File: src/rtl/inv_bank_arbiter_if.sv
// Requester and inverter-bank signal bundle for inv_bank_arbiter.
// slave = arbiter side, master = requesters plus inverter bank side.
interface inv_bank_arbiter_if #(
    parameter int NUM_REQ = 4,
    parameter int DATA_W  = 6
);
    logic [NUM_REQ-1:0]        req;
    logic [NUM_REQ*DATA_W-1:0] req_data;
    logic [NUM_REQ-1:0]        gnt;
    logic [NUM_REQ-1:0]        rsp_valid;
    logic [DATA_W-1:0]         rsp_data;
    logic                      busy;
    logic [DATA_W-1:0]         inv_a;
    logic [DATA_W-1:0]         inv_y;

    modport master (
        output req, req_data, inv_y,
        input  gnt, rsp_valid, rsp_data, busy, inv_a
    );

    modport slave (
        input  req, req_data, inv_y,
        output gnt, rsp_valid, rsp_data, busy, inv_a
    );
endinterface

File: src/rtl/inv_bank_arbiter.sv
// Round-robin arbiter sharing one hex-inverter bank between NUM_REQ requesters.
// Define INV_BANK_CHECK_EN to build the sticky inv_y == ~inv_a checker.
module inv_bank_arbiter #(
    parameter int NUM_REQ = 4,
    parameter int DATA_W  = 6,
    parameter int SETTLE  = 1
) (
    input  logic               clk,
    input  logic               rst_n,
    inv_bank_arbiter_if.slave  bus,
    output logic               chk_err
);
    localparam int PW = $clog2(NUM_REQ);
    localparam int CW = 4;

    typedef enum logic [1:0] {
        ST_IDLE,
        ST_DRIVE,
        ST_SETTLE,
        ST_DONE
    } state_t;

    state_t              state_q, state_d;
    logic [PW-1:0]       ptr_q, ptr_d;
    logic [PW-1:0]       sel_q, sel_d;
    logic [CW-1:0]       cnt_q, cnt_d;
    logic [NUM_REQ-1:0]  gnt_q, gnt_d;
    logic [NUM_REQ-1:0]  vld_q, vld_d;
    logic [DATA_W-1:0]   rdat_q, rdat_d;
    logic [DATA_W-1:0]   inv_a_q, inv_a_d;

    logic                pick_vld;
    logic [PW-1:0]       pick;
    logic [PW-1:0]       idx;
    logic                cap;

    assign cap = (state_q == ST_SETTLE) && (cnt_q == '0);

    // Scan requests starting at ptr, wrapping by explicit compare.
    always_comb begin
        pick_vld = 1'b0;
        pick     = '0;
        idx      = ptr_q;
        for (int i = 0; i < NUM_REQ; i++) begin
            if (!pick_vld && bus.req[idx]) begin
                pick_vld = 1'b1;
                pick     = idx;
            end
            idx = (idx == PW'(NUM_REQ - 1)) ? '0 : idx + 1'b1;
        end
    end

    // Next-state and registered-output values for the transaction FSM.
    always_comb begin
        state_d = state_q;
        ptr_d   = ptr_q;
        sel_d   = sel_q;
        cnt_d   = cnt_q;
        gnt_d   = gnt_q;
        vld_d   = vld_q;
        rdat_d  = rdat_q;
        inv_a_d = inv_a_q;
        unique case (state_q)
            ST_IDLE: begin
                inv_a_d = '0;
                if (pick_vld) begin
                    gnt_d        = '0;
                    gnt_d[pick]  = 1'b1;
                    inv_a_d      = bus.req_data[pick*DATA_W +: DATA_W];
                    sel_d        = pick;
                    state_d      = ST_DRIVE;
                end
            end
            ST_DRIVE: begin
                cnt_d   = CW'(SETTLE - 1);
                state_d = ST_SETTLE;
            end
            ST_SETTLE: begin
                if (cap) begin
                    rdat_d        = bus.inv_y;
                    vld_d         = '0;
                    vld_d[sel_q]  = 1'b1;
                    state_d       = ST_DONE;
                end else begin
                    cnt_d = cnt_q - 1'b1;
                end
            end
            ST_DONE: begin
                vld_d   = '0;
                gnt_d   = '0;
                inv_a_d = '0;
                ptr_d   = (sel_q == PW'(NUM_REQ - 1)) ? '0 : sel_q + 1'b1;
                state_d = ST_IDLE;
            end
            default: state_d = ST_IDLE;
        endcase
    end

    // State and output registers with synchronous active-low reset.
    always_ff @(posedge clk) begin
        if (!rst_n) begin
            state_q <= ST_IDLE;
            ptr_q   <= '0;
            sel_q   <= '0;
            cnt_q   <= '0;
            gnt_q   <= '0;
            vld_q   <= '0;
            rdat_q  <= '0;
            inv_a_q <= '0;
        end else begin
            state_q <= state_d;
            ptr_q   <= ptr_d;
            sel_q   <= sel_d;
            cnt_q   <= cnt_d;
            gnt_q   <= gnt_d;
            vld_q   <= vld_d;
            rdat_q  <= rdat_d;
            inv_a_q <= inv_a_d;
        end
    end

    assign bus.gnt       = gnt_q;
    assign bus.rsp_valid = vld_q;
    assign bus.rsp_data  = rdat_q;
    assign bus.inv_a     = inv_a_q;
    assign bus.busy      = (state_q != ST_IDLE);

`ifdef INV_BANK_CHECK_EN
    logic chk_q;

    // Sticky flag: bank output disagreed with the driven operand at capture.
    always_ff @(posedge clk) begin
        if (!rst_n) begin
            chk_q <= 1'b0;
        end else if (cap && (bus.inv_y != ~inv_a_q)) begin
            chk_q <= 1'b1;
        end
    end

    assign chk_err = chk_q;
`else
    assign chk_err = 1'b0;
`endif
endmodule

File: src/flat_wrapper.sv
// flat-port wrapper written by rule: the top's interface ports become plain ports
module inv_bank_arbiter_flat 
#(
    parameter int NUM_REQ = 4,
    parameter int DATA_W  = 6,
    parameter int SETTLE  = 1
)
  (clk, rst_n, chk_err, bus_req, bus_req_data, bus_inv_y, bus_gnt, bus_rsp_valid, bus_rsp_data, bus_busy, bus_inv_a);
  inv_bank_arbiter_if #(.NUM_REQ(NUM_REQ), .DATA_W(DATA_W)) bus_i ();
  input  logic clk;
  input  logic rst_n;
  output logic chk_err;
  input wire logic [$bits(bus_i.req)-1:0] bus_req;
  input wire logic [$bits(bus_i.req_data)-1:0] bus_req_data;
  input wire logic [$bits(bus_i.inv_y)-1:0] bus_inv_y;
  output wire logic [$bits(bus_i.gnt)-1:0] bus_gnt;
  output wire logic [$bits(bus_i.rsp_valid)-1:0] bus_rsp_valid;
  output wire logic [$bits(bus_i.rsp_data)-1:0] bus_rsp_data;
  output wire logic [$bits(bus_i.busy)-1:0] bus_busy;
  output wire logic [$bits(bus_i.inv_a)-1:0] bus_inv_a;
  assign bus_i.req = bus_req;
  assign bus_i.req_data = bus_req_data;
  assign bus_i.inv_y = bus_inv_y;
  assign bus_gnt = bus_i.gnt;
  assign bus_rsp_valid = bus_i.rsp_valid;
  assign bus_rsp_data = bus_i.rsp_data;
  assign bus_busy = bus_i.busy;
  assign bus_inv_a = bus_i.inv_a;
  inv_bank_arbiter #(.NUM_REQ(NUM_REQ), .DATA_W(DATA_W), .SETTLE(SETTLE)) u_core (.clk(clk), .rst_n(rst_n), .bus(bus_i), .chk_err(chk_err));
endmodule
File: config.mk
export PLATFORM = asap7
export DESIGN_NAME = inv_bank_arbiter_flat
export DESIGN_NICKNAME = d
export VERILOG_FILES = /design/src/rtl/inv_bank_arbiter_if.sv /design/src/rtl/inv_bank_arbiter.sv /design/src/flat_wrapper.sv
export SDC_FILE = /design/constraint.sdc
export NUM_CORES = 1
export LEC_CHECK = 0
export BUFFER_PORTS_ARGS = -buffer_cell BUFx2_ASAP7_75t_R
export CAP_MARGIN = 20
export CORE_MARGIN = 1
export CORE_UTILIZATION = 30
export CORNER = WC
export CTS_CLUSTER_SIZE = 16
export DETAILED_ROUTE_END_ITERATION = 10
export PLACE_DENSITY_LB_ADDON = 0.25
export SLEW_MARGIN = 20
export SYNTH_ARGS = -nofsm -noshare
export SYNTH_HDL_FRONTEND = slang
export SYNTH_SLANG_ARGS = --single-unit
File: constraint.sdc
# times in ps, capacitances in fF
create_clock -name clk -period 455 [get_ports clk]
set_input_delay 45.5 -clock clk [delete_from_list [all_inputs] [get_ports clk]]
set_output_delay 45.5 -clock clk [all_outputs]
set_load 5 [all_outputs]
File: asap7_excerpts/config.mk
# Some lines of asap7/config.mk
# A value set with ?= is a default, which the design's own settings replace.
export DONT_USE_CELLS          = *x1p*_ASAP7* *xp*_ASAP7*
export DONT_USE_CELLS          += SDF* ICG*
export IO_PLACER_H             ?= M4
export IO_PLACER_V             ?= M5
export PLACE_DENSITY ?= 0.60
export MIN_ROUTING_LAYER       ?= M2
export MIN_CLK_ROUTING_LAYER   ?= M4
export MAX_ROUTING_LAYER       ?= M7
File: asap7_excerpts/tech.lef
# Some lines of asap7/lef/asap7_tech_1x_201209.lef
LAYER M1
  TYPE ROUTING ;
  DIRECTION VERTICAL ;
  PITCH 0.036 ;
  WIDTH 0.018 ;
END M1
LAYER M2
  TYPE ROUTING ;
  DIRECTION HORIZONTAL ;
  WIDTH 0.018 ;
  PITCH 0.045 0.036 ;
END M2
LAYER M3
  TYPE ROUTING ;
  DIRECTION VERTICAL ;
  PITCH 0.036 ;
  WIDTH 0.018 ;
END M3
LAYER M4
  TYPE ROUTING ;
  DIRECTION HORIZONTAL ;
  PITCH 0.048 ;
  WIDTH 0.024 ;
END M4
LAYER M5
  TYPE ROUTING ;
  DIRECTION VERTICAL ;
  PITCH 0.048 ;
  WIDTH 0.024 ;
END M5
LAYER M6
  TYPE ROUTING ;
  DIRECTION HORIZONTAL ;
  PITCH 0.064 ;
  WIDTH 0.032 ;
END M6
LAYER M7
  TYPE ROUTING ;
  DIRECTION VERTICAL ;
  PITCH 0.064 ;
  WIDTH 0.032 ;
  TYPE ROUTING ;
  DIRECTION VERTICAL ;
END M7
# Some lines of asap7/lef/asap7sc7p5t_28_R_1x_220121a.lef
SITE asap7sc7p5t
  CLASS CORE ;
  SIZE 0.054 BY 0.270 ;
END asap7sc7p5t
File: asap7_excerpts/setRC.tcl
# Some lines of asap7/setRC.tcl
# kohm/um and fF/um, for estimates until the routed wires are extracted.
set_layer_rc -layer M2 -resistance 4.62311E-02 -capacitance 1.84542E-01
set_layer_rc -layer M3 -resistance 3.63251E-02 -capacitance 1.53955E-01
set_layer_rc -layer M4 -resistance 2.03083E-02 -capacitance 1.89434E-01
set_layer_rc -layer M5 -resistance 1.93005E-02 -capacitance 1.71593E-01
set_layer_rc -layer M6 -resistance 1.18619E-02 -capacitance 1.76146E-01
set_layer_rc -layer M7 -resistance 1.25311E-02 -capacitance 1.47030E-01
set_wire_rc -signal -resistance 3.23151E-02 -capacitance 1.73323E-01
set_wire_rc -clock -resistance 5.13971E-02 -capacitance 1.44549E-01
File: asap7_excerpts/cells.lib
/* Parts of the Liberty data used for synthesis and timing (excerpt, values as in the source). It
   holds, for a selection of cell families, the type with the most instances after synthesis (run
   1). It also covers part of the worst setup path after layout (run 1). Some of that path's arcs
   have their delay table, in full. Of an arc's conditions, only those that set its delay on the
   path are kept. All files have the units and conditions of the first. Other cells, attributes and
   tables are omitted. */
/* asap7/lib/NLDM/asap7sc7p5t_INVBUF_RVT_SS_nldm_220122.lib.gz */
library (asap7sc7p5t_INVBUF_RVT_SS_nldm_211120) {
  delay_model : table_lookup;
  capacitive_load_unit (1,ff);
  leakage_power_unit : "1pW";
  time_unit : "1ps";
  voltage_unit : "1V";
  nom_temperature : 100;
  nom_voltage : 0.63;
  operating_conditions (PVT_0P63V_100C) {
    process : 1;
    temperature : 100;
    voltage : 0.63;
  }
  cell (INVx1_ASAP7_75t_R) {
    area : 0.04374;
    leakage_power () {
      value : 707.158;
    }
    pin (Y) {
      direction : output;
      function : "!A";
      max_capacitance : 46.08;
    }
    pin (A) {
      direction : input;
      capacitance : 0.578766;
    }
  }
}
/* asap7/lib/NLDM/asap7sc7p5t_OA_RVT_SS_nldm_211120.lib.gz */
library (asap7sc7p5t_OA_RVT_SS_nldm_211120) {
  lu_table_template (delay_template_7x7_x1) {
    variable_1 : input_net_transition;
    variable_2 : total_output_net_capacitance;
  }
  cell (OA211x2_ASAP7_75t_R) {
    area : 0.11664;
    leakage_power () {
      value : 2244.72;
    }
    pin (Y) {
      direction : output;
      function : "(A1 * B * C) + (A2 * B * C)";
      max_capacitance : 92.16;
      timing () {
        related_pin : "B";
        timing_sense : positive_unate;
        timing_type : combinational;
        when : "(A1 * !A2 * C)";
        cell_rise (delay_template_7x7_x1) {
          index_1 ("5, 10, 20, 40, 80, 160, 320");
          index_2 ("1.44, 2.88, 5.76, 11.52, 23.04, 46.08, 92.16");
          values ( \
            "38.8606, 45.3558, 56.3004, 75.8177, 113.157, 187.057, 334.455", \
            "40.259, 46.7814, 57.7156, 77.2451, 114.58, 188.487, 335.882", \
            "42.9015, 49.4173, 60.3467, 79.8734, 117.222, 191.123, 338.524", \
            "48.0849, 54.5806, 65.5004, 85.0264, 122.377, 196.284, 343.685", \
            "56.939, 63.5229, 74.5486, 94.1304, 131.513, 205.408, 352.821", \
            "69.511, 76.3504, 87.5727, 107.378, 145.106, 218.968, 366.325", \
            "85.0829, 92.5913, 104.281, 124.368, 161.913, 236.003, 383.517" \
          );
        }
      }
    }
    pin (A1) {
      direction : input;
      capacitance : 0.452518;
    }
    pin (A2) {
      direction : input;
      capacitance : 0.481403;
    }
    pin (B) {
      direction : input;
      capacitance : 0.364942;
    }
    pin (C) {
      direction : input;
      capacitance : 0.375156;
    }
  }
}
/* asap7/lib/NLDM/asap7sc7p5t_SEQ_RVT_SS_nldm_220123.lib */
library (asap7sc7p5t_SEQ_RVT_SS_nldm_220123) {
  lu_table_template (delay_template_7x7) {
    variable_1 : input_net_transition;
    variable_2 : total_output_net_capacitance;
  }
  cell (DFFHQNx1_ASAP7_75t_R) {
    area : 0.2916;
    leakage_power () {
      value : 3148.24;
    }
    pin (QN) {
      direction : output;
      function : "IQN";
      max_capacitance : 46.08;
      timing () {
        related_pin : "CLK";
        timing_sense : non_unate;
        timing_type : rising_edge;
        cell_fall (delay_template_7x7) {
          index_1 ("5, 10, 20, 40, 80, 160, 320");
          index_2 ("0.72, 1.44, 2.88, 5.76, 11.52, 23.04, 46.08");
          values ( \
            "68.9433, 77.2515, 90.3294, 109.369, 140.568, 197.644, 309.42", \
            "70.7562, 79.0601, 92.1511, 111.196, 142.39, 199.458, 311.233", \
            "74.375, 82.6789, 95.7604, 114.813, 145.952, 203.077, 314.854", \
            "81.2066, 89.5065, 102.591, 121.647, 152.842, 209.916, 321.694", \
            "91.8459, 100.137, 113.216, 132.27, 163.476, 220.554, 332.333", \
            "106.723, 115.02, 128.135, 147.19, 178.431, 235.508, 347.295", \
            "127.73, 135.986, 149.019, 168.13, 199.333, 256.593, 368.331" \
          );
        }
      }
    }
    pin (CLK) {
      direction : input;
      capacitance : 0.446638;
    }
    pin (D) {
      direction : input;
      capacitance : 0.524726;
    }
    ff (IQN,IQNN) {
      clocked_on : "CLK";
      next_state : "!D";
    }
  }
}
---- After elaboration in Yosys (flattened, before gate mapping) ----
Index checks and enable logic that the tools add are counted.
storage, ports and cells
  flip-flop bits (word level) ............. 30
  latch bits .............................. 0
  RAM bits ................................ 0
  bits in read-only memories .............. 0
  bits of input ports ..................... 36
  word-level logic and storage cells ...... 89
  memories ................................ 0
cells by class
  add/subtract/negate cells ............... 5
  multipliers ............................. 1
  div/mod/pow operators ................... 0
  order comparisons ....................... 8
  equal/unequal tests ..................... 10
  shift-type cells ........................ 1
  mux-type cells .......................... 35
  bitwise gates (word level) .............. 0
  reductions and logical operators ........ 21
operator list
  operator               count
  $pmux W4 S2            3
  $shiftx A24 B6 Y6      1
  $mux W2                10
  $lt A2 B3 Y1 const B   6
  $eq A2 B2 Y1 const B   6
  $mux W4                3
  $pmux W6 S2            1
  $reduce_and A2 Y1      6
  $mux W1                10
  $add A2 B1 Y2 const B  4
  $bmux W1 S2            4
  $pmux W2 S4            1
  $reduce_bool A2 Y1     4
  $logic_and A1 B1 Y1    6
  $mux W6                1
  $demux W1 S2           2
  $ge A2 B1 Y1 const B   2
  $logic_not A4 Y1       1
  $mul A2 B2 Y4 const B  1
  $ne A2 B1 Y1 const B   2
  $sub A4 B1 Y4 const B  1
  $logic_not A1 Y1       3
  $eq A2 B1 Y1 const B   1
  $logic_not A2 Y1       1
  $ne A2 B2 Y1 const B   1

---- Depth between registers and ports, before layout ----
Gate-level depths: netlist (run 1).
  word-level depth ........................ 18
  gate-level depth with buffers ........... 7
  depth with buffers taken out ............ 5

---- Least setup slack after synthesis (run 1) ----
No wires, ideal clock.
  kind .................................... reg2reg
  start ................................... register u_core.state_q[1]
  end ..................................... register u_core.rdat_q[0] (netlist: u_core.bus.rsp_data[0])
  library setup time ...................... 8.5 ps
  arrival ................................. 359.3 ps
  setup slack ............................. 87.2 ps
  cell stages (with the launch flop) ...... 8
  buffers on the path ..................... 3
  path through ............................ DFFHQNx1 -> BUFx2 -> INVx1 -> NAND2x1 -> NOR2x1 -> BUFx2 -> OA211x2 -> BUFx2
on the way
  longest elaborated chain between the ends .. 3
RTL lines
  element                                 line                                            RTL
  start, declared                         inv_bank_arbiter.sv:23                          state_t state_q, state_d;
  start signal, assigned                  inv_bank_arbiter.sv:111                         state_q <= state_d;
  $eq A2 B2 Y1 (*)                        inv_bank_arbiter.sv:37, inv_bank_arbiter.sv:63
  $logic_and A1 B1 Y1                     inv_bank_arbiter.sv:37                          assign cap = (state_q == ST_SETTLE) && (cnt_q == '0);
  $reduce_and A2 Y1 (no source line) (*)  -
  end signal, assigned                    inv_bank_arbiter.sv:117                         rdat_q <= rdat_d;
  end, declared                           inv_bank_arbiter.sv:29                          logic [DATA_W-1:0] rdat_q, rdat_d;
Every way passes the cells marked *; elsewhere a longest branch is shown, timed or not.
A chain may end at the register's enable or synchronous reset.

---- Worst setup path after layout (run 1) ----
  start ................................... register u_core.ptr_q[0]
  end ..................................... register u_core.gnt_q[1] (netlist: u_core.bus.gnt[1])
on the way
  longest elaborated chain between the ends .. 18
  elaborated cells on any way between the ends .. 40
  classes of those cells .................. 3 x add/sub; 2 x order compare; 4 x eq/ne; 23 x mux; 8 x reduce/logical
RTL lines
  element                                                                line                     RTL
  start, declared                                                        inv_bank_arbiter.sv:24   logic [PW-1:0] ptr_q, ptr_d;
  start signal, assigned                                                 inv_bank_arbiter.sv:112  ptr_q <= ptr_d;
  parallel branches: the longest is 18 deep, another holds $lt A2 B3 Y1  -
  end signal, assigned                                                   inv_bank_arbiter.sv:115  gnt_q <= gnt_d;
  end, declared                                                          inv_bank_arbiter.sv:27   logic [NUM_REQ-1:0] gnt_q, gnt_d;
Several ways; the timed one is not identified. The select of a mux whose other input is x is not followed.

---- The excerpt's cells in the synthesized netlist (run 1) ----
cells by type
  cell                           count  area (µm²)
  OA211x2                        37     4.316
  INVx1                          33     1.443
  DFFHQNx1                       30     8.748
  types not in the excerpt (26)  135    13.472
  all cells                      235    27.979

---- Worst setup path after layout (run 1), arc by arc ----
With extracted wires. A load is pins plus wire; the timer also models wire resistance, so a delay can differ from the table's value at that load.
start of the path
  kind .................................... reg2reg
  clock arrival at the launching flip-flop .. 77.1 ps
arcs
  cell      timing arc  transitions   wire delay to the input (ps)  input transition (ps)  fanout  load capacitance (fF)  cell delay (ps)
  DFFHQNx1  CLK to QN   rise to fall  0.0                           50.4                   7       5.49                   122.2
  NAND2x1   A to Y      fall to rise  1.0                           81.9                   3       2.34                   52.1
  OA211x2   B to Y      rise to rise  0.1                           58.5                   12      7.81                   75.9
  OA211x2   A2 to Y     rise to rise  0.9                           68.7                   1       0.59                   51.5
  AND3x1    C to Y      rise to rise  0.0                           18.2                   2       1.07                   39.9
  AO32x1    B1 to Y     rise to rise  0.1                           27.6                   1       0.62                   39.3
at the end point
  arrival ................................. 460.1 ps
  required time ........................... 508.0 ps
  setup slack ............................. 47.9 ps

==> results of run 1 <==
per-layer routing:
metal	track usage [%]	vias to the layer above	share of wire, %
M5	2.602	0	7.4
M3	10.28	129	46
M7	0	-	0
M6	0	0	0
M1	-	888	-
M4	2.099	45	7.9
M2	11.22	1104	38
power groups by stage:
stage,Sequential [µW],Clock [µW],Combinational [µW]
after detailed placement,75.3,0,54.5
after floorplan,73.7,0,47.5
after global placement,75.3,0,54.8
final,72.6,58.7,54.3
after global routing,73.0,61.4,57.2
after CTS,72.7,59.3,54.7
kinds of logic after synthesis:
| kind of cell | Yosys count | synth area share (%) |
|---|---|---|
| other | 1 | 0.1563 |
| XOR/XNOR | 2 | 1.146 |
| buffers and inverters | 62 | 13.29 |
| flip-flops | 30 | 31.27 |
| AND/OR/NAND/NOR | 58 | 18.92 |
| AO/OA/AOI/OAI | 82 | 35.23 |
flip-flops by register name, indices dropped and copies added (netlist names):
signal and count:
u_core.cnt_q 4, u_core.bus.inv_a 6, u_core.ptr_q 2, u_core.bus.gnt 4, u_core.bus.rsp_valid 4, u_core.sel_q 2, u_core.state_q 2, u_core.bus.rsp_data 6
how the worst max path moves through the flow:
| stage | from | endpoint | slack, ps | cells past startpoint |
|---|---|---|---|---|
| 3_3_place_gp | u_core.ptr_q[0] | u_core.bus.gnt[1] | 60 | 5 |
| 3_5_place_dp | u_core.ptr_q[0] | u_core.bus.gnt[1] | 61 | 5 |
| 5_1_grt | u_core.ptr_q[0] | u_core.bus.gnt[3] | 35 | 5 |
| 6_report | u_core.ptr_q[0] | u_core.bus.gnt[1] | 48 | 5 |
| 4_1_cts | u_core.ptr_q[0] | u_core.bus.gnt[1] | 49 | 5 |
| 2_1_floorplan | u_core.state_q[1] | u_core.bus.rsp_data[0] | 87 | 7 |
metrics by stage:
stage	power [µW]	hold WS [ps]	setup slack [ps]
final	185.6	27.44	47.95
after global routing	191.5	22.00	35.39
after CTS	186.7	25.36	49.10
after detailed placement	129.9	100.7	60.91
after global placement	130.1	100.6	60.08
after floorplan	121.2	90.03	87.20
layout make-up:
cell class / instances / area [µm²]
timing repair buffer: 59 / 4.301
sequential: 30 / 8.748
clock buffer: 8 / 1.123
tie: 1 / 0.04374
multi-input combinational: 142 / 15.47
inverter: 34 / 1.502
fill: 483 / 57.61
tap: 70 / 2.041
synth_stat cells:
| library cell | n |
|---|---|
| AND2x2_ASAP7_75t_R | 8 |
| AND2x4_ASAP7_75t_R | 1 |
| AND3x1_ASAP7_75t_R | 6 |
| AND3x2_ASAP7_75t_R | 1 |
| AND4x1_ASAP7_75t_R | 4 |
| AO21x1_ASAP7_75t_R | 6 |
| AO221x1_ASAP7_75t_R | 3 |
| AO32x1_ASAP7_75t_R | 8 |
| AOI21x1_ASAP7_75t_R | 1 |
| BUFx2_ASAP7_75t_R | 24 |
| BUFx3_ASAP7_75t_R | 2 |
| BUFx6f_ASAP7_75t_R | 2 |
| DFFHQNx1_ASAP7_75t_R | 30 |
| INVx1_ASAP7_75t_R | 33 |
| INVx2_ASAP7_75t_R | 1 |
| NAND2x1_ASAP7_75t_R | 16 |
| NAND3x1_ASAP7_75t_R | 1 |
| NOR2x1_ASAP7_75t_R | 10 |
| OA211x2_ASAP7_75t_R | 37 |
| OA21x2_ASAP7_75t_R | 18 |
| OA22x2_ASAP7_75t_R | 1 |
| OA31x2_ASAP7_75t_R | 6 |
| OAI21x1_ASAP7_75t_R | 2 |
| OR2x2_ASAP7_75t_R | 4 |
| OR3x1_ASAP7_75t_R | 6 |
| OR4x1_ASAP7_75t_R | 1 |
| TIELOx1_ASAP7_75t_R | 1 |
| XNOR2x2_ASAP7_75t_R | 1 |
| XOR2x2_ASAP7_75t_R | 1 |
worst max-delay path, cell delays in order (launching register included):
cell and delay [ps]:
DFFHQNx1_ASAP7_75t_R 122, NAND2x1_ASAP7_75t_R 52, OA211x2_ASAP7_75t_R 76, OA211x2_ASAP7_75t_R 52, AND3x1_ASAP7_75t_R 40, AO32x1_ASAP7_75t_R 39
==> impl_summary.txt, run 1 <==
----------------------------------------------------
[CTS]
  Skew-Pair Late Insertion Delay ... just under 80 ps
  Number of sinks on the clock net ... 30
  Maximum level of the CTS H-tree ... 2
  Deepest clock path buffer count ... 2
  Cts-stage hold buffer count ... 0
  Number of buffers created by CTS ... 5
  Clock root cell ... BUFx2_ASAP7_75t_R
  Number of setup buffers added after CTS ... 0
  TritonCTS clock tree ... done
  # resized after CTS ... 0
  Clock transition at the registers of the reported paths ... 50 ps

[Drt]
  Via count ... 2,166
  Post-detailed-route via-to-cell ratio ... about 6.3
  Detail-routed net length per standard cell ... about 1.7 µm
  Drt initial violations ... between 40 and 50
  Routed wire length on M4 ... around 46 µm
  M3 routed wirelength ... ~270 µm
  DRT antenna net count ... 0
  Remaining DRCs ... 0
  Drt first pass iters ... 3
  DRT M2 WL ... 222 µm
  Post-detailed-routing wire length ... around 580 µm

[Critical path]
  CP Class ... flip-flop to flip-flop
  Endpoint type of the worst setup path ... flip-flop
  Setup slack, reg-to-reg ... roughly 48 ps
  Crit Reg-Reg Startpoint ... u_core.ptr_q[0]
  Depth of the worst register-to-register path ... 5
  Startpoint type of the worst setup path ... flip-flop
  End of the worst register-to-register path ... u_core.bus.gnt[1]
  Maximum net fanout on the critical path ... 12
  Critical Path RT ... around 510 ps
  Crit path DAT ... 460 ps

[Yosys]
  Avg Inst Size Synth ... around 0.12 µm²
  Post-synthesis cell type with the largest combined area ... DFFHQNx1_ASAP7_75t_R
  Number of distinct standard cells referenced by the synthesized netlist ... 29
  Post-synth top area share ... 31.27%
  Gate count after technology mapping ... 235
  Post-synthesis register bit count ... 30
  Biggest area contributors in the synthesized netlist ... DFFHQNx1_ASAP7_75t_R, OA211x2_ASAP7_75t_R, OA21x2_ASAP7_75t_R
  Mapped cell area ... 27.98 µm²
  Syn Nets ... 271
  Sequential element share of the synthesized area ... 31.27%
  Synthesis Warnings ... 1

[Finish]
  Most frequent cells in the layout ... BUFx2_ASAP7_75t_R, OA211x2_ASAP7_75t_R, INVx1_ASAP7_75t_R
  Final instance count without filler cells ... approximately 340
  Layout overhead on the synthesized area ... 18.76%
  Utilization of the core after routing ... between 30% and 40%
  Final Net Count ... a little over 300
  Final antenna diode count ... 0
  Fin area ... roughly 33 µm²
  Fraction of final layout cells sized beyond drive strength 1 ... about 53%
  Most common library cell in the layout ignoring fill and taps ... BUFx2_ASAP7_75t_R

[STA]
  Shortest clock period the worst path allows after layout ... about 400 ps
  RSZ-0062 raised after global routing ... no
  Actual slew at the worst max-slew pin ... 142.7 ps
  Sum Neg Setup Slack ... 0 ps
  Clock skew after layout ... 8.713 ps
  Worst max-slew margin expressed relative to the limit ... ~55%
  Final hold violation count ... 0
  Fmax ... 2457 MHz
  Count of final max-slew check failures ... 0
  Final number of setup-violating endpoints ... 0
  Final Cycle Share ... roughly nine tenths

[Floorplan]
  Die outline width ... 11.66 µm
  Die height ... 11.66 µm
  Effective utilization at floorplan ... between 30% and 40%
  Number of top-level pins ... 58
  Floorplan die area ... 135.9 µm²
  Rows ... 35
  Core area ... ~90 µm²

[Placement]
  Number of port buffers ... 56
  RD Place Congestion ... between 0.5 and 0.6
  Cells after DPL ... ~340
  Placement Cell Area ... about 32 µm²
  DPL Wire Length ... around 450 µm

[Min path]
  Count of cells along the worst hold path ... 3
  Startpoint of the tightest hold check path ... bus_inv_y[4]
  Hold Path End ... u_core.bus.rsp_data[4]
  Worst min-delay path class ... primary input to flip-flop

[GRT]
  Maximum number of pins on one net before global-route repair ... 31
  Via count of the first global-routing pass ... 2,091
  GR Util All Layers ... between 5 and 6%
  GRT overflow ... 0
  Wire length of the first global-routing pass ... approximately 940 µm

[Pwr]
  Net switching power ... approximately 54 µW
  Sequential cell fraction of total power ... ~39%
  Leakage power of the design ... approximately 0.41 µW
  Peak supply drop ... 1.242 mV
  Combinational group share of total power ... 29.3%
  Internal ... 131.0 µW
  Pwr Density ... between 5000 and 6000 mW/mm²
  Switching share of power ... 29.22%
  Proportion of power drawn by the clock network ... about a third

[Flow run]
  Max-capacitance violation count ... 0

[Outcome]
  Run status ... complete, no violations

----------------------------------------------------
Power figures use the tool's default switching activity.
==> run 2, diff against run 1 <==
- PLACE_DENSITY: default -> 0.62
- PLACE_DENSITY_LB_ADDON: 0.25 -> default
==> run 2 against run 1 <==
  * Sequential share of layout area did not move
  * Critical path depth unchanged
  * Global-route usage decreased by 0.083 points
  * Via count is 4.4% higher
==> impl_summary.txt, run 2 (synthesis gave the netlist of run 1 again) <==
----------------------------------------------------
[CTS]
  Clock root cell ... BUFx2_ASAP7_75t_R
  Number of buffers created by CTS ... 5
  Cts-stage hold buffer count ... 0
  Skew-Pair Late Insertion Delay ... 77 ps
  # resized after CTS ... 0
  Number of sinks on the clock net ... 30
  Number of setup buffers added after CTS ... 0
  TritonCTS clock tree ... done
  Maximum level of the CTS H-tree ... 2
  Clock transition at the registers of the reported paths ... around 49 ps
  Deepest clock path buffer count ... 2

[STA]
  Final Cycle Share ... between 80% and 90%
  RSZ-0062 raised after global routing ... no
  Clock skew after layout ... 7.295 ps
  Final number of setup-violating endpoints ... 0
  Final hold violation count ... 0
  Fmax ... 2447 MHz
  Worst max-slew margin expressed relative to the limit ... between 50% and 60%
  Sum Neg Setup Slack ... 0 ps
  Count of final max-slew check failures ... 0
  Least setup slack across all paths after layout ... between 40 and 50 ps
  Shortest clock period the worst path allows after layout ... a little over 400 ps
  Actual slew at the worst max-slew pin ... 149.6 ps

[Finish]
  Fillcell total ... between 400 and 500
  Layout overhead on the synthesized area ... 18.76%
  Fraction of final layout cells sized beyond drive strength 1 ... 53.28%
  Final antenna diode count ... 0
  Most common library cell in the layout ignoring fill and taps ... BUFx2_ASAP7_75t_R
  Most frequent cells in the layout ... BUFx2_ASAP7_75t_R, OA211x2_ASAP7_75t_R, INVx1_ASAP7_75t_R
  Final Net Count ... approximately 310

[Pwr]
  Leakage power of the design ... roughly 0.41 µW
  Internal ... approximately 130 µW
  Sequential cell fraction of total power ... about two fifths
  Pwr Density ... between 5000 and 6000 mW/mm²
  Combinational group share of total power ... 29.4%
  Net switching power ... around 54 µW
  Proportion of power drawn by the clock network ... 31.5%
  Switching share of power ... approximately 29%
  Peak supply drop ... between 1.5 and 2 mV
  Tot Pwr ... around 190 µW

[Floorplan]
  Core area ... between 90 and 100 µm²
  Floorplan die area ... ~140 µm²
  Effective utilization at floorplan ... 30.80%
  Die outline width ... roughly 12 µm
  Number of top-level pins ... 58
  Rows ... 35
  Die height ... roughly 12 µm

[Drt]
  Remaining DRCs ... 0
  Detail-routed net length per standard cell ... approximately 1.7 µm
  DRT antenna net count ... 0
  Via count ... about 2.3k
  Drt initial violations ... roughly 100
  Post-detailed-route via-to-cell ratio ... about 6.6
  Drt first pass iters ... 2
  Post-detailed-routing wire length ... between 500 and 600 µm

[Critical path]
  Crit path DAT ... 462 ps
  Maximum net fanout on the critical path ... 12
  Startpoint type of the worst setup path ... flip-flop
  CP Class ... flip-flop to flip-flop
  Critical Path RT ... around 500 ps
  Endpoint type of the worst setup path ... flip-flop

[Placement]
  Placement-stage worst setup slack ... ~60 ps
  RD Place Congestion ... roughly 0.50
  DPL Wire Length ... ~460 µm
  Number of port buffers ... 56

[Flow run]
  Max-capacitance violation count ... 0

[Min path]
  Worst min-delay path class ... primary input to flip-flop

[GRT]
  GRT overflow ... 0
  Via count of the first global-routing pass ... 2,090
  Maximum number of pins on one net before global-route repair ... 31
  GR Util All Layers ... 5.259%
  Wire length of the first global-routing pass ... ~940 µm

[Outcome]
  Run status ... complete, no violations

----------------------------------------------------
==> run 2: through the flow <==
step                      cell area [µm²]  util (%)  hold WS [ps]  std cells
after floorplan                     27.98         -         90.03        235
after global placement              32.11     35.35         100.2        336
after detailed placement            32.11     35.35         103.2        336
after CTS                           33.23     36.58         26.12        344
after global routing                33.23     36.58         21.29        344
final                               33.23     36.58         26.71        344
==> run 2: worst paths after layout <==
path | from | to | slack, ps | depth (start not counted)
min | bus_inv_y[4] | u_core.bus.rsp_data[4] | 27 | 3
max reg2reg | u_core.ptr_q[0] | u_core.bus.gnt[3] | 46 | 5
min reg2reg | u_core.bus.gnt[1] | u_core.bus.gnt[1] | 103 | 2
max | u_core.ptr_q[0] | u_core.bus.gnt[3] | 46 | 5
==> run 2: final cells by class <==
type,instances,area [µm²],share of cell area [%]
multi-input cells,142,15.47,46.56
flip-flops and latches,30,8.748,26.33
repair buffers,59,4.301,12.94
well taps,70,2.041,6.143
clock buffers,8,1.123,3.379
inverters,34,1.502,4.520
tie cells,1,0.04374,0.1316
==> run 2: power by group through the flow <==
| stage | Sequential, µW | Clock, µW | Combinational [µW] |
|---|---|---|---|
| 2_1_floorplan | 73.7 | 0 | 47.5 |
| 3_3_place_gp | 75.3 | 0 | 54.7 |
| 3_5_place_dp | 75.3 | 0 | 54.7 |
| 4_1_cts | 72.7 | 58.9 | 54.8 |
| 5_1_grt | 73.0 | 61.4 | 57.2 |
| 6_report | 72.6 | 58.5 | 54.6 |
==> run 2: layer usage <==
| metal | GRT usage [%] | wire length, µm |
|---|---|---|
| M2 | 11.11 | 223 |
| M3 | 9.941 | 275 |
| M4 | 2.099 | 53 |
| M5 | 2.694 | 44 |
| M6 | 0 | 0 |
| M7 | 0 | 0 |
==> run 2: worst max-delay path, cell delays in order (launching register included) <==
cell and delay, ps:
DFFHQNx1_ASAP7_75t_R 123, NAND2x1_ASAP7_75t_R 52, OA211x2_ASAP7_75t_R 75, OA211x2_ASAP7_75t_R 52, AND3x1_ASAP7_75t_R 40, AO32x1_ASAP7_75t_R 41
==> run 3, diff against run 2 <==
- CELL_PAD_IN_SITES_DETAIL_PLACEMENT: default -> 1
- CELL_PAD_IN_SITES_GLOBAL_PLACEMENT: default -> 2
- PLACE_DENSITY: 0.62 -> 0.85
- clock period: 455 -> 400 ps (I/O delays scaled with it)
==> run 3 against run 2 <==
  * Non-clock buffer count grew 6
  * Via count grew 1.0%
  * Sequential power grew 14%
  * Clock skew grew 0.51 ps
  * Cell count grew 2.0%
  * Largest cell class unchanged
  * Die area is the same
  * Sequential share of layout area shrank 0.060 points
==> impl_summary.txt, run 3 (synthesis gave the netlist of run 1 again) <==
----------------------------------------------------
[STA]
  Final Cycle Share ... between 90% and 100%
  Worst Hold Slack ... around 22 ps
  Actual slew at the worst max-slew pin ... about 150 ps
  Fmax ... between 2000 and 3000 MHz
  Final hold violation count ... 0
  Final number of setup-violating endpoints ... 0
  Least setup slack across all paths after layout ... between 10 and 15 ps
  Sum Neg Setup Slack ... 0 ps
  Shortest clock period the worst path allows after layout ... roughly 400 ps
  RSZ-0062 raised after global routing ... yes
  Count of final max-slew check failures ... 0
  Clock skew after layout ... about 8 ps
  Worst max-slew margin expressed relative to the limit ... 53.11%

[Finish]
  Multi-input combinational cell area ... roughly 16 µm²
  Layout overhead on the synthesized area ... 19.23%
  Most common library cell in the layout ignoring fill and taps ... BUFx2_ASAP7_75t_R
  Utilization of the core after routing ... 36.73%
  Final antenna diode count ... 0
  Final Net Count ... 316
  Fillcell total ... between 500 and 600
  Most frequent cells in the layout ... BUFx2_ASAP7_75t_R, OA211x2_ASAP7_75t_R, INVx1_ASAP7_75t_R
  Fraction of final layout cells sized beyond drive strength 1 ... 55.16%
  Register area ... a little under 9 µm²

[Drt]
  Via count ... between 2k and 2.5k
  Post-detailed-route via-to-cell ratio ... 6.507
  Routed wire length on M4 ... roughly 48 µm
  Remaining DRCs ... 0
  DRT M2 WL ... 266 µm
  Drt initial violations ... 78
  Drt first pass iters ... 2
  Detail-routed net length per standard cell ... between 1.5 and 2 µm
  M3 routed wirelength ... 297 µm
  DRT antenna net count ... 0
  Post-detailed-routing wire length ... ~650 µm

[Min path]
  Startpoint of the tightest hold check path ... bus_inv_y[4]
  Worst min-delay path class ... primary input to flip-flop
  Count of cells along the worst hold path ... 3
  Hold Path End ... u_core.bus.rsp_data[4]

[Critical path]
  Setup slack, reg-to-reg ... about 11 ps
  Startpoint type of the worst setup path ... flip-flop
  Critical Path RT ... 454 ps
  End of the worst register-to-register path ... u_core.bus.inv_a[5]
  Endpoint type of the worst setup path ... flip-flop
  CP Class ... flip-flop to flip-flop
  Depth of the worst register-to-register path ... 5
  Cell breakdown of the critical path ... INVx2, NAND2x1, OA211x2, OA21x2, OA31x2
  Maximum net fanout on the critical path ... 13
  Crit path DAT ... ~440 ps
  Cell with the biggest individual delay on the critical path ... DFFHQNx2_ASAP7_75t_R
  Biggest cell delay along the critical path ... 119 ps
  Crit Reg-Reg Startpoint ... u_core.ptr_q[1]

[Pwr]
  Pwr Density ... 5612 mW/mm²
  Tot Pwr ... ~190 µW
  Leakage power of the design ... a little over 0.4 µW
  Peak supply drop ... 1.520 mV

[GRT]
  GR Util All Layers ... under 10%
  GRT overflow ... 0
  Via count of the first global-routing pass ... roughly 2.1k
  Maximum number of pins on one net before global-route repair ... 31
  Wire length of the first global-routing pass ... a little under 1 mm

[Floorplan]
  Number of top-level pins ... slightly below 60
  Floorplan die area ... ~140 µm²
  Die height ... about 12 µm
  Core area ... 90.83 µm²
  Effective utilization at floorplan ... 30.80%
  Die outline width ... 11.66 µm
  Rows ... 35

[Placement]
  Placement-stage worst setup slack ... a little under 8 ps
  Number of port buffers ... 56
  DPL Wire Length ... slightly above 500 µm
  RD Place Congestion ... 0.4985

[CTS]
  Number of buffers created by CTS ... 5
  Skew-Pair Late Insertion Delay ... approximately 76 ps
  TritonCTS clock tree ... done
  Clock root cell ... BUFx2_ASAP7_75t_R
  Clock transition at the registers of the reported paths ... 50 ps
  Maximum level of the CTS H-tree ... 2
  Number of sinks on the clock net ... 30
  Deepest clock path buffer count ... 2
  Cts-stage hold buffer count ... 0

[Outcome]
  Run status ... complete, no violations

[Flow run]
  Max-capacitance violation count ... 0

----------------------------------------------------
run 3: cell type report:
cell class	instances	share of cell area, %
Tap cell	70	6.119
Clock buffer	6	1.442
Multi-Input combinational cell	143	46.90
Inverter	34	4.502
Tie cell	1	0.1311
Clock inverter	2	0.4371
Sequential cell	30	26.27
Timing Repair Buffer	65	14.20
run 3: what timing repair did:
item	CTS	global route
endpoints found under the setup margin	3	12
hold endpoints to repair	0	0
resized for setup	1	1
setup buffers	0	0
pin swaps	0	6
cloned	0	1
run 3: routing by layer:
metal	share of wire, %	track usage [%]
M2	41	12.87
M3	46	10.71
M4	7.4	1.833
M5	5.7	2.326
M6	0	0
M7	0	0
run 3: how the worst max path moves through the flow:
| stage | slack [ps] | from | end | cells after the start |
|---|---|---|---|---|
| 4_1_cts | 2 | u_core.ptr_q[0] | u_core.bus.inv_a[5] | 5 |
| 6_report | 11 | u_core.ptr_q[1] | u_core.bus.inv_a[5] | 5 |
| 2_1_floorplan | 32 | u_core.state_q[1] | u_core.bus.rsp_data[0] | 7 |
| 3_5_place_dp | 8 | u_core.ptr_q[0] | u_core.bus.gnt[1] | 5 |
| 5_1_grt | -0.1 | u_core.ptr_q[0] | u_core.bus.inv_a[3] | 5 |
| 3_3_place_gp | 9 | u_core.ptr_q[0] | u_core.bus.gnt[1] | 5 |
run 3: worst max-delay path: cells and delay by family, from the launching register on:
family	cells	cell delay [ps]
and+or+nand+nor	1	71
buffers and inverters	1	35
DFF	1	119
AOI/OAI and AO/OA	3	137
run 3: through the flow:
stage | cells | cell area, µm²
floorplan | 235 | 27.98
global placement | 342 | 32.54
detailed placement | 342 | 32.54
CTS | 350 | 33.18
global route | 351 | 33.36
finish | 351 | 33.36
run 3: power by group:
group	internal [µW]	switching, µW	total, µW
Combinational	30.4	33.3	64.0
Sequential	78.2	4.21	82.5
Clock	15.2	25.5	40.7
